--- src/rtl/audio_pkg.sv ---
// audio_pkg
//   Shared audio types and frame-timing constants for the sample-stream
//   blocks (src_* sources, the I2S transmitter and future receivers).
//   Contents:
//     sample_t       signed 16-bit channel sample (two's complement)
//     stereo_t       packed {l, r} sample pair
//     I2S_SLOT_BITS  BCLK periods per channel slot
//     I2S_MCLK_DIV   mclk cycles per BCLK period
//     MCLK_PER_FS    mclk cycles per sample frame
//     frame_len()    mclk cycles per stereo frame for a given slot/divider
package audio_pkg;

  typedef shortint sample_t;

  typedef struct packed {
    sample_t l;
    sample_t r;
  } stereo_t;

  localparam int I2S_SLOT_BITS = 32;
  localparam int I2S_MCLK_DIV  = 4;
  localparam int MCLK_PER_FS   = 256;

  // One frame is a left slot plus a right slot, each SLOT_BITS bit clocks
  // long, and each bit clock spans MCLK_DIV master clocks.
  function automatic int frame_len(input int slot_bits, input int mclk_div);
    return 2 * slot_bits * mclk_div;
  endfunction

endpackage

--- src/rtl/i2s_clkgen.sv ---
// i2s_clkgen
//   Free-running I2S frame counter and the timing fields decoded from it.
//   Kept separate so a receiver can share the exact same frame timing.
//   Ports:
//     mclk         in   master clock
//     rst          in   synchronous active-high reset (counter to 0)
//     bclk_phase   out  bit-clock level for the current count
//     slot_bit     out  bit position inside the current channel slot
//     channel      out  0 = left slot, 1 = right slot
//     frame_first  out  count is 0 (first mclk of a frame)
//     frame_last   out  count is FRAME_LEN-1 (last mclk of a frame)
module i2s_clkgen
  import audio_pkg::*;
#(
  parameter int SLOT_BITS = I2S_SLOT_BITS,
  parameter int MCLK_DIV  = I2S_MCLK_DIV,
  localparam int FRAME_LEN = frame_len(SLOT_BITS, MCLK_DIV),
  localparam int CNT_W     = $clog2(FRAME_LEN),
  localparam int DIV_W     = $clog2(MCLK_DIV),
  localparam int SLOT_W    = $clog2(SLOT_BITS)
) (
  input  logic              mclk,
  input  logic              rst,
  output logic              bclk_phase,
  output logic [SLOT_W-1:0] slot_bit,
  output logic              channel,
  output logic              frame_first,
  output logic              frame_last
);

  logic [CNT_W-1:0] cnt;

  // The frame length is a power of two, so the counter wraps from
  // FRAME_LEN-1 back to 0 simply by overflowing.
  always_ff @(posedge mclk) begin
    if (rst) begin
      cnt <= '0;
    end else begin
      cnt <= cnt + 1'b1;
    end
  end

  // The count is laid out as {channel, slot_bit, bclk_phase, sub-phase}:
  // the top bit of the divider field is a 50% duty bit clock, the next
  // field counts bit clocks within a slot, and the MSB picks the channel.
  assign bclk_phase  = cnt[DIV_W-1];
  assign slot_bit    = cnt[DIV_W +: SLOT_W];
  assign channel     = cnt[CNT_W-1];
  assign frame_first = (cnt == '0);
  assign frame_last  = (cnt == CNT_W'(FRAME_LEN - 1));

endmodule

--- src/rtl/i2s_tx_serializer.sv ---
// i2s_tx_serializer
//   Accepts stereo sample pairs over valid/ready, holds one pair in a
//   buffer, and shifts the current frame out as Philips I2S.
//   Ports:
//     mclk          in   master clock (256 x Fs at defaults)
//     rst           in   synchronous active-high reset
//     s_sample_l    in   left sample
//     s_sample_r    in   right sample
//     s_valid       in   sample pair offered
//     s_ready       out  pair can be taken this cycle
//     i2s_bclk      out  bit clock
//     i2s_lrclk     out  word select, 0 = left, 1 = right
//     i2s_sdata     out  serial data, MSB first
//     frame_start   out  one-cycle pulse as a new frame starts on the wire
//     underrun      out  one-cycle pulse when a frame started without new data
//     underrun_cnt  out  saturating count of underrun pulses
module i2s_tx_serializer
  import audio_pkg::*;
#(
  parameter int SAMPLE_BITS = 16,
  parameter int SLOT_BITS   = I2S_SLOT_BITS,
  parameter int MCLK_DIV    = I2S_MCLK_DIV
) (
  input  logic                   mclk,
  input  logic                   rst,
  input  logic [SAMPLE_BITS-1:0] s_sample_l,
  input  logic [SAMPLE_BITS-1:0] s_sample_r,
  input  logic                   s_valid,
  output logic                   s_ready,
  output logic                   i2s_bclk,
  output logic                   i2s_lrclk,
  output logic                   i2s_sdata,
  output logic                   frame_start,
  output logic                   underrun,
  output logic [15:0]            underrun_cnt
);

  localparam int SLOT_W = $clog2(SLOT_BITS);
  localparam int IDX_W  = $clog2(SAMPLE_BITS);
  localparam logic [SLOT_W-1:0] DATA_BITS = SLOT_W'(SAMPLE_BITS);

  logic                   bclk_phase;
  logic [SLOT_W-1:0]      slot_bit;
  logic                   channel;
  logic                   frame_first;
  logic                   frame_last;

  logic                   full;
  logic [SAMPLE_BITS-1:0] buf_l;
  logic [SAMPLE_BITS-1:0] buf_r;
  logic [SAMPLE_BITS-1:0] frame_l;
  logic [SAMPLE_BITS-1:0] frame_r;
  logic                   load_missed;
  logic                   accept;
  logic [SAMPLE_BITS-1:0] word;
  logic [IDX_W-1:0]       bit_idx;
  logic                   bit_sel;
  logic                   underrun_next;

  i2s_clkgen #(
    .SLOT_BITS (SLOT_BITS),
    .MCLK_DIV  (MCLK_DIV)
  ) u_clkgen (
    .mclk        (mclk),
    .rst         (rst),
    .bclk_phase  (bclk_phase),
    .slot_bit    (slot_bit),
    .channel     (channel),
    .frame_first (frame_first),
    .frame_last  (frame_last)
  );

  // The last mclk of a frame drains the buffer into the frame registers,
  // so a full buffer can take a new pair on exactly that cycle.
  assign s_ready = !full || frame_last;
  assign accept  = s_valid && s_ready;

  // Holding buffer. A new pair always lands here (never straight into the
  // frame registers); a frame load empties it unless it was refilled on
  // the same cycle.
  always_ff @(posedge mclk) begin
    if (rst) begin
      full  <= 1'b0;
      buf_l <= '0;
      buf_r <= '0;
    end else if (accept) begin
      full  <= 1'b1;
      buf_l <= s_sample_l;
      buf_r <= s_sample_r;
    end else if (frame_last) begin
      full <= 1'b0;
    end
  end

  // Frame registers load from the buffer at the frame boundary. With an
  // empty buffer they keep the previous pair so the codec repeats the
  // last sample, and the miss is remembered until the frame goes out.
  always_ff @(posedge mclk) begin
    if (rst) begin
      frame_l     <= '0;
      frame_r     <= '0;
      load_missed <= 1'b0;
    end else if (frame_last) begin
      if (full) begin
        frame_l <= buf_l;
        frame_r <= buf_r;
      end
      load_missed <= !full;
    end
  end

  // Slot bit 0 is the one-BCLK I2S delay after the LRCLK edge, bits
  // 1..SAMPLE_BITS carry the sample MSB first, the rest of the slot pads
  // with zeros.
  always_comb begin
    word    = channel ? frame_r : frame_l;
    bit_idx = IDX_W'(DATA_BITS - slot_bit);
    bit_sel = 1'b0;
    if ((slot_bit != '0) && (slot_bit <= DATA_BITS)) begin
      bit_sel = word[bit_idx];
    end
  end

  assign underrun_next = frame_first && load_missed;

  // All wire-side outputs are registered together so bclk, lrclk and
  // sdata stay aligned; data therefore changes as bclk falls.
  always_ff @(posedge mclk) begin
    if (rst) begin
      i2s_bclk    <= 1'b0;
      i2s_lrclk   <= 1'b0;
      i2s_sdata   <= 1'b0;
      frame_start <= 1'b0;
      underrun    <= 1'b0;
    end else begin
      i2s_bclk    <= bclk_phase;
      i2s_lrclk   <= channel;
      i2s_sdata   <= bit_sel;
      frame_start <= frame_first;
      underrun    <= underrun_next;
    end
  end

  // Underrun counter sticks at all-ones rather than wrapping, so a long
  // starvation is never reported as a small number.
  always_ff @(posedge mclk) begin
    if (rst) begin
      underrun_cnt <= '0;
    end else if (underrun_next && (underrun_cnt != 16'hFFFF)) begin
      underrun_cnt <= underrun_cnt + 16'd1;
    end
  end

endmodule

--- config.mk ---
export PLATFORM = ihp-sg13g2
export DESIGN_NAME = i2s_tx_serializer
export DESIGN_NICKNAME = d
export VERILOG_FILES = /design/src/rtl/audio_pkg.sv /design/src/rtl/i2s_clkgen.sv /design/src/rtl/i2s_tx_serializer.sv
export SDC_FILE = /design/constraint.sdc
export NUM_CORES = 1
export LEC_CHECK = 0
export BUFFER_PORTS_ARGS = -buffer_cell sg13g2_buf_4
export CORE_ASPECT_RATIO = 0.5
export CORE_UTILIZATION = 40
export CTS_CLUSTER_SIZE = 8
export DETAILED_ROUTE_END_ITERATION = 12
export PLACE_DENSITY = 0.67
export SKIP_CTS_REPAIR_TIMING = 1
export SLEW_MARGIN = 20
export SYNTH_ARGS = -nofsm -noshare
export SYNTH_HDL_FRONTEND = slang
export SYNTH_SLANG_ARGS = --single-unit
export TNS_END_PERCENT = 1
--- constraint.sdc ---
create_clock -name mclk -period 2.3 [get_ports mclk]
set_input_delay 0.115 -clock mclk [delete_from_list [all_inputs] [get_ports mclk]]
set_output_delay 0.115 -clock mclk [all_outputs]
set_load 0.02 [all_outputs]
==> impl_metrics.csv, run 1 <==
group,metric,value,unit
setup_path,required,2.47,ns
sta,hold_slack,-0.004379,ns
sta,setup_ws,0.4962,ns
yosys,synth.ff_latch_count,95,
cells_and_area,drive_gt1_share,11.27,%
placed_design,dp_slack,0.5275,ns
die,n_tap_cell,0,
die,rows,26,
clocking,cts_buffers,17,
die,core_area,0.02010,mm²
setup_path,crit_top_cell,"buf_1",
sta,drv_fanout,1,
clocking,cts_tree,"built",
status,status,"finished, violations left",
global_routing,grt_max_degree,17,
global_routing,antenna_found_initial,0,
sta,relSlewSlack,82.65,%
die,io_pins,57,
yosys,yosysSeqAreaShare,55.48,%
route,vias,3626,
clocking,cts_sinks,95,
sta,setup_viol,0,
setup_path,rr_worst_depth,7,
die,dieArea,0.03295,mm²
clocking,clkTransAtPathRegs,0.03,ns
status,violations,"negative hold slack, max-fanout violations",
global_routing,overflow,0,
cells_and_area,area_delta_synth_final,31.26,%
cells_and_area,final_nets,728,
setup_path,critPathTopFamily,"simple AND/OR/NAND/NOR gates",
cells_and_area,most-common-layout-cells,"nand2_1, dfrbpq_1, tiehi",
route,drt-pass1-iter-count,4,
cells_and_area,final_common_cell,"nand2_1",
sta,max_freq,554.4,MHz
pwr,ir_drop,7691,µV
sta,final-hold-violation-count,1,
route,drc,0,
yosys,postSynthCellCount,492,
cells_and_area,nFillCells,1101,
pwr,p_leak,634.7,nW
route,ant_nets,0,
pwr,p_per_area,363.1,mW/mm²
setup_path,path_buf_inv,2,
sta,tightestPinTransition,0.4351,ns
clocking,root_buffer,"buf_8",
setup_path,crit_path_max_incr_delay,0.43,ns
setup_path,worstPathArrival,1.97,ns
route,wl,14.48,mm
global_routing,first_global_vias,3725,
cells_and_area,antenna_cells,0,
yosys,ys_top_cells_by_area,"dfrbpq_1, nand2_1, a21oi_1, mux2_1, nor2_1",
yosys,yosys.area.top_type,"dfrbpq_1",
yosys,yosysTopAreaCellShare,55.48,%
setup_path,critical_path_class,"reg -> reg",
setup_path,crit_fanout,8,
route,post_drt_via_cell_ratio,5.240,
yosys,synth_ff_type,"dfrbpq_1",
setup_path,slowest_stage,"nand4_1",
route,drt_first_iter_violations,129,
sta,period_needed,1.804,ns
setup_path,crit_chain,"buf_1, nand3_1, nor3_2, nand4_1, buf_1, nand2_1, a21oi_1",
hold_path,hold_path_class,"in -> reg",
sta,timing.final.crit_share,78.43,%
run,max-cap-violations,0,
placed_design,gp_congestion,0.4676,
global_routing,grt_pass1_wl,23.19,mm
global_routing,grt_util_metal4,0,%
global_routing,busiest_layer,"Metal2",
clocking,htree_num_levels,4,
setup_path,critPathCaptureType,"register",
placed_design,io_buffers,56,
placed_design,hpwl,11.18,mm
route,routedWlPerCell,20.92,µm
hold_path,min_path_cells,3,
global_routing,grt_util_all_layers,5.957,%
die,die_w,239.8,µm
yosys,avgSynthCellArea,17.05,µm²
setup_path,worst-path-stages,7,
global_routing,metal2_usage,14.20,%
die,start_util,41.74,%
yosys,yosysWarningCount,1,
sta,rsz0062_at_grt,"false",
yosys,syn_area,0.008388,mm²
setup_path,cp-start-kind,"register",
yosys,yosysUniqueCellTypes,33,
clocking,cts_buffer_depth,2,
sta,finalSetupTns,0,ns
sta,drv_slew,0,
die,dieHeight,137.4,µm
clocking,clock_latency,0.30,ns
global_routing,use_metal3,10.05,%
sta,fin_skew,0.003680,ns
==> logic make-up after synthesis <==
logic type / Yosys count / synth area share [%]
and+or+nand+nor: 234 / 23.19
DFF: 95 / 55.48
AOI/OAI and AO/OA: 83 / 9.236
buffers and inverters: 49 / 5.840
muxes: 17 / 3.915
xor gates and xnor gates: 13 / 2.250
other: 1 / 0.08652
==> cell type report <==
type                    instances  area [µm²]  share of cell area, %
tie cells                      95       689.5                  6.262
inverters                       9       48.99                 0.4450
multi-input cells             347        3237                  29.40
repair buffers                128        1626                  14.77
flip-flops and latches         95        4654                  42.27
clock inverters                 1       5.443                0.04944
clock buffers                  17       749.3                  6.806
==> Yosys cell counts (3+ instances only) <==
cell      number
a21oi_1       71
and2_1         4
and3_1         3
and4_1         5
buf_1         19
buf_2         11
buf_4          6
buf_8          3
dfrbpq_1      95
inv_1          9
mux2_1        16
nand2_1      140
nand2b_1       4
nand3_1        6
nand4_1        9
nor2_1        24
nor2b_1       11
nor3_1        10
nor4_1        13
o21ai_1        7
xnor2_1       11
==> per-stage QoR <==
step	instances	total power [mW]	util, %	area, µm²	hold WS (ns)
2_1_floorplan	586	2.398	-	9070	0.2208
3_5_place_dp	642	2.453	48.43	9732	0.2810
6_report	692	3.998	54.79	11010	-0.004379
3_3_place_gp	642	2.452	48.43	9732	0.2776
4_1_cts	660	4.001	52.18	10490	-0.03980
5_1_grt	692	4.119	54.79	11010	0.0007080
==> power by group <==
group	internal, mW	switching, mW
Combinational	0.0876	0.0835
Clock	1.04	0.488
Sequential	2.28	0.0146
==> path summary, 6_finish.rpt <==
kind / startpoint / end / slack (ns)
setup reg to reg: u_clkgen.cnt[2] / frame_r[13] / 0.50
hold / removal: s_sample_r[8] / buf_r[8] / -0.004
hold reg to reg: frame_l[1] / frame_l[1] / 0.29
setup / recovery: u_clkgen.cnt[2] / frame_r[13] / 0.50
==> worst register-to-register path, stage by stage, from the launching register on <==
cell and delay (ns):
dfrbpq_1 0.25, buf_1 0.19, nand3_1 0.25, nor3_2 0.20
nand4_1 0.43, buf_1 0.23, nand2_1 0.07, a21oi_1 0.06
==> registers in the layout, summed over array words and instances (netlist names), 8 cells and up <==
name / count
buf_l: 16
buf_r: 16
frame_l: 16
frame_r: 16
u_clkgen.cnt: 8
underrun_cnt: 16
==> metal layers <==
metal / wire (µm) / up-vias
Metal5: 0 / -
Metal4: 218 / 0
Metal3: 6587 / 45
Metal2: 7672 / 1551
Metal1: - / 2030
Note: power is estimated with default switching activity, not from simulation.
==> run 2, diff against run 1 <==
--- a/config.mk
+++ b/config.mk
@@ -5,12 +5,13 @@
 export SDC_FILE = /design/constraint.sdc
 export NUM_CORES = 1
 export LEC_CHECK = 0
+export ABC_AREA = 1
 export BUFFER_PORTS_ARGS = -buffer_cell sg13g2_buf_4
 export CORE_ASPECT_RATIO = 0.5
 export CORE_UTILIZATION = 40
 export CTS_CLUSTER_SIZE = 8
 export DETAILED_ROUTE_END_ITERATION = 12
-export PLACE_DENSITY = 0.67
+export PLACE_DENSITY = 0.69
 export SKIP_CTS_REPAIR_TIMING = 1
 export SLEW_MARGIN = 20
 export SYNTH_ARGS = -nofsm -noshare
==> constraint.sdc (replaced) <==
create_clock -name mclk -period 1.52 [get_ports mclk]
set_input_delay 0.076 -clock mclk [delete_from_list [all_inputs] [get_ports mclk]]
set_output_delay 0.076 -clock mclk [all_outputs]
set_load 0.02 [all_outputs]
==> impl_metrics.csv, run 2 <==
group,metric,value,unit
yosys,yosysTopAreaCellShare,57.24,%
global_routing,first_global_vias,3899,
die,dieArea,0.03214,mm²
setup_path,worstPathArrival,1.65,ns
global_routing,grt_util_all_layers,6.315,%
sta,max_freq,672.2,MHz
yosys,yosys.area.top_type,"dfrbpq_1",
die,rows,26,
yosys,postSynthCellCount,507,
sta,period_needed,1.488,ns
sta,drv_fanout,1,
yosys,yosysUniqueCellTypes,27,
route,ant_nets,0,
sta,setup_viol,0,
yosys,yosysSeqAreaShare,57.24,%
pwr,p_leak,606.2,nW
sta,finalSetupTns,0,ns
yosys,synth.ff_latch_count,95,
pwr,p_per_area,558.1,mW/mm²
global_routing,overflow,0,
sta,rsz0062_at_grt,"true",
route,drc,0,
die,die_w,236.6,µm
sta,relSlewSlack,91.20,%
die,core_area,0.01977,mm²
cells_and_area,multi_input_area,0.002734,mm²
setup_path,required,1.69,ns
clocking,cts_buffers,17,
yosys,yosysMostFrequentCell,"dfrbpq_1",
hold_path,hold_path_class,"in -> reg",
yosys,synth_ff_type,"dfrbpq_1",
cells_and_area,area_delta_synth_final,38.18,%
placed_design,io_buffers,56,
status,violations,"negative hold slack, max-fanout violations",
die,start_util,41.13,%
cells_and_area,final_common_cell,"tiehi",
yosys,yosys-top-cells-count,"dfrbpq_1, a21oi_1, inv_1, o21ai_1, nand2_1",
cells_and_area,final_nets,774,
route,routedWlPerCell,19.54,µm
clocking,htree_num_levels,4,
global_routing,grt_pass1_wl,23.39,mm
setup_path,cp-start-kind,"register",
cells_and_area,nFillCells,1073,
run,max-cap-violations,0,
yosys,avgSynthCellArea,16.04,µm²
yosys,ys_top_cells_by_area,"dfrbpq_1, a21oi_1, o21ai_1, inv_1, nand2_1",
yosys,yosysWarningCount,1,
sta,timing.final.crit_share,97.88,%
clocking,cts_sinks,95,
global_routing,grt_max_degree,17,
sta,drv_slew,0,
cells_and_area,most-common-layout-cells,"tiehi, a21oi_1, dfrbpq_1",
cells_and_area,antenna_cells,0,
pwr,ir_drop,5406,µV
route,drt-pass1-iter-count,4,
placed_design,hpwl,11.22,mm
sta,setup_ws,0.03224,ns
sta,hold_slack,-0.006622,ns
clocking,cts_tree,"built",
status,status,"finished, violations left",
die,n_tap_cell,0,
route,post_drt_via_cell_ratio,4.983,
die,io_pins,57,
yosys,syn_area,0.008130,mm²
route,drt_first_iter_violations,150,
placed_design,dp_slack,-0.01473,ns
route,wl,14.70,mm
placed_design,gp_congestion,0.4744,
route,vias,3747,
clocking,clkTransAtPathRegs,0.03,ns
setup_path,crit_fanout,7,
setup_path,critical_path_class,"reg -> reg",
die,dieHeight,135.8,µm
clocking,root_buffer,"buf_8",
cells_and_area,drive_gt1_share,15.29,%
cells_and_area,layout.area.seq,0.004659,mm²
clocking,clock_latency,0.30,ns
sta,final-hold-violation-count,2,
clocking,cts_buffer_depth,2,
setup_path,critPathCaptureType,"register",
global_routing,antenna_found_initial,0,
sta,fin_skew,0.005391,ns
sta,tightestPinTransition,0.2206,ns
-- run 2: cell count changes after synthesis, sizes merged, moves of 6 or more --
cell / delta
nand2: -94
inv: +73
o21ai: +68
a21oi: +21
mux2: -16
nand3: +16
nor4: -15
buf: -11
nand4: -7
nor2b: -6
nor3: +6
-- run 2: routing by layer --
layer   global-route usage (%)  vias up  wire [µm]
Metal5                       0        -          1
Metal2                   15.19     1592       7978
Metal1                       -     2113          -
Metal4                       0        2        186
Metal3                   10.59       40       6529
-- run 2: logic make-up after synthesis --
| family | after synthesis | share of synthesized area, % |
|---|---|---|
| other cells | 1 | 0.08927 |
| xor+xnor | 7 | 1.250 |
| flops | 95 | 57.24 |
| buf+inv | 111 | 9.484 |
| compound gates | 170 | 19.15 |
| simple gates | 123 | 12.79 |
-- run 2: worst paths after layout --
kind | to | slack (ns) | from | cells past startpoint
hold reg to reg | u_clkgen.cnt[0] | 0.26 | u_clkgen.cnt[0] | 1
setup / recovery | underrun_cnt[12] | 0.03 | underrun_cnt[1] | 11
hold / removal | buf_r[6] | -0.007 | s_sample_r[6] | 3
setup reg to reg | underrun_cnt[12] | 0.03 | underrun_cnt[1] | 11
-- run 2: cell type report --
class	instances	area share [%]
Inverter	82	4.005
Multi-Input combinational cell	300	24.34
Clock inverter	1	0.04845
Timing Repair Buffer	148	16.42
Clock buffer	31	7.574
Tie cell	95	6.137
Sequential cell	95	41.47
-- run 2: through the flow --
stage,cells,cell area (µm²),hold slack (ns),util (%),power (mW)
2_1_floorplan,601,8814,0.2170,-,3.666
3_3_place_gp,691,9872,0.2346,49.94,3.777
3_5_place_dp,691,9872,0.2344,49.94,3.783
4_1_cts,723,10730,-0.08778,54.28,6.265
5_1_grt,752,11230,0.0001687,56.84,6.453
6_report,752,11230,-0.006622,56.84,6.270
-- run 2: critical path, cell delays in order (launching register included) --
cell and delay, ns:
dfrbpq_2 0.19, nand2_2 0.07, nor3_2 0.13, nand4_1 0.18, nor3_2 0.11, nand3_1 0.13, nor3_2 0.10, nand3_1 0.14
buf_1 0.11, nand2_2 0.07, nand2_1 0.06, a21oi_1 0.07
-- run 2: power breakdown --
part | switching [mW] | internal [mW] | total (mW)
combinational | 0.156 | 0.147 | 0.304
clock | 0.785 | 1.68 | 2.47
sequential | 0.0234 | 3.48 | 3.50
==> run 3, diff against run 2 <==
--- a/config.mk
+++ b/config.mk
@@ -9,6 +9,7 @@
 export BUFFER_PORTS_ARGS = -buffer_cell sg13g2_buf_4
 export CORE_ASPECT_RATIO = 0.5
 export CORE_UTILIZATION = 40
+export CTS_BUF_LIST = sg13g2_buf_16
 export CTS_CLUSTER_SIZE = 8
 export DETAILED_ROUTE_END_ITERATION = 12
 export PLACE_DENSITY = 0.69
==> impl_metrics.csv, run 3 (synthesis gave the netlist of run 2 again) <==
group,metric,value,unit
global_routing,grt_pass1_wl,23.37,mm
sta,setup_ws,0.03694,ns
sta,timing.final.crit_share,97.57,%
route,ant_nets,0,
sta,drv_fanout,1,
clocking,clock_latency,0.22,ns
global_routing,grt_util_all_layers,6.297,%
setup_path,cp-start-kind,"register",
sta,period_needed,1.483,ns
sta,setup_viol,0,
global_routing,grt_max_degree,17,
die,rows,26,
global_routing,overflow,0,
cells_and_area,final_nets,746,
die,die_w,236.6,µm
route,post_drt_via_cell_ratio,5.083,
cells_and_area,antenna_cells,0,
route,wl,14.29,mm
route,drc,0,
setup_path,worstPathArrival,1.57,ns
cells_and_area,most-common-layout-cells,"inv_1, tiehi, dfrbpq_1",
clocking,cts_buffers,17,
route,drt-pass1-iter-count,4,
sta,drv_slew,0,
setup_path,crit_path_max_incr_delay,0.18,ns
sta,rsz0062_at_grt,"true",
status,status,"finished, violations left",
cells_and_area,fin_area,0.01077,mm²
sta,max_freq,674.3,MHz
cells_and_area,nFillCells,1114,
setup_path,slowest_stage,"dfrbpq_2",
cells_and_area,fin_util,54.49,%
setup_path,crit_fanout,7,
sta,final-hold-violation-count,0,
die,n_tap_cell,0,
clocking,cts_buffer_depth,2,
route,drt_first_iter_violations,161,
clocking,htree_num_levels,4,
placed_design,hpwl,11.22,mm
setup_path,timing.rr.start,"underrun_cnt[1]",
die,dieHeight,135.8,µm
sta,fin_skew,0.006925,ns
setup_path,reg2reg_setup_slack,0.04,ns
hold_path,worstHoldEndpoint,"underrun_cnt[15]",
global_routing,first_global_vias,3900,
global_routing,antenna_found_initial,0,
setup_path,crit_chain,"nand2_2, nor3_2, nand4_1, nor3_2, nand3_1, nor3_2, nand3_1, buf_1, nand2_2, nand2_1, a21oi_1",
hold_path,min_path_cells,2,
die,start_util,41.13,%
cells_and_area,drive_gt1_share,15.61,%
setup_path,crit_top_cell,"nor3_2",
placed_design,io_buffers,56,
die,io_pins,57,
placed_design,placed_cell_area,0.009872,mm²
clocking,cts_sinks,95,
pwr,p_leak,623.0,nW
run,max-cap-violations,0,
sta,relSlewSlack,91.06,%
placed_design,gp_congestion,0.4744,
setup_path,critical_path_class,"reg -> reg",
pwr,p_per_area,575.2,mW/mm²
cells_and_area,area_delta_synth_final,32.47,%
die,dieArea,0.03214,mm²
route,vias,3680,
setup_path,rr_worst_depth,11,
route,routedWlPerCell,19.73,µm
pwr,ir_drop,9658,µV
setup_path,r2r_end,"underrun_cnt[12]",
die,core_area,0.01977,mm²
clocking,cts_tree,"built",
setup_path,required,1.60,ns
hold_path,hold_path_class,"in -> reg",
status,violations,"max-fanout violations",
setup_path,critPathCaptureType,"register",
hold_path,min-delay-start,"rst",
sta,tightestPinTransition,0.2243,ns
placed_design,dp_slack,-0.01473,ns
clocking,root_buffer,"buf_16",
clocking,clkTransAtPathRegs,0.03,ns
sta,hold_slack,0.01373,ns
-- run 3: cell count changes in the layout (fill, tap and decap cells not counted), sizes merged --
cell,delta
buf,-14
inv,+14
dlygate4sd3,-28
-- run 3: worst max-delay path by stage --
stage	cells past startpoint	end	start
5_1_grt	11	underrun_cnt[12]	underrun_cnt[1]
4_1_cts	11	underrun_cnt[8]	underrun_cnt[0]
6_report	11	underrun_cnt[12]	underrun_cnt[1]
2_1_floorplan	12	underrun_cnt[1]	underrun_cnt[0]
3_3_place_gp	13	frame_l[8]	u_clkgen.cnt[0]
3_5_place_dp	11	underrun_cnt[8]	underrun_cnt[0]
-- run 3: area by class of cell --
type                            count  area [µm²]  area share, %
Inverter                           82       450.0          4.178
Tie cell                           95       689.5          6.402
Timing Repair Buffer              120        1386          12.87
Sequential cell                    95        4658          43.24
Clock inverter                     15       81.65         0.7581
Multi-Input combinational cell    300        2734          25.39
Clock buffer                       17       771.1          7.160
-- run 3: per-layer routing --
layer   GRT usage [%]  vias to the layer above  routed length (µm)
Metal1              -                     2057                   -
Metal2          15.29                     1574                7623
Metal3          10.45                       49                6500
Metal4              0                        0                 163
Metal5              0                        -                   0
-- run 3: critical path: cells and delay by family, from the launching register on --
kind | cells | cell delay, ns
buffers and inverters | 1 | 0.11
DFF | 1 | 0.18
and+or+nand+nor | 9 | 0.98
AOI/OAI and AO/OA | 1 | 0.07
-- run 3: where the power goes --
| part | switching, mW | total (mW) | internal, mW |
|---|---|---|---|
| Combinational | 0.149 | 0.258 | 0.109 |
| Sequential | 0.0230 | 3.50 | 3.48 |
| Clock | 0.791 | 2.43 | 1.64 |
| Total | 0.963 | 6.20 | 5.23 |
-- run 3: through the flow --
stage	std cells	setup TNS [ns]	power, mW
6_report	724	0	6.195
5_1_grt	724	-1.994	6.372
4_1_cts	723	-0.1008	6.236
3_5_place_dp	691	-0.04846	3.783
3_3_place_gp	691	0	3.777
2_1_floorplan	601	0	3.666
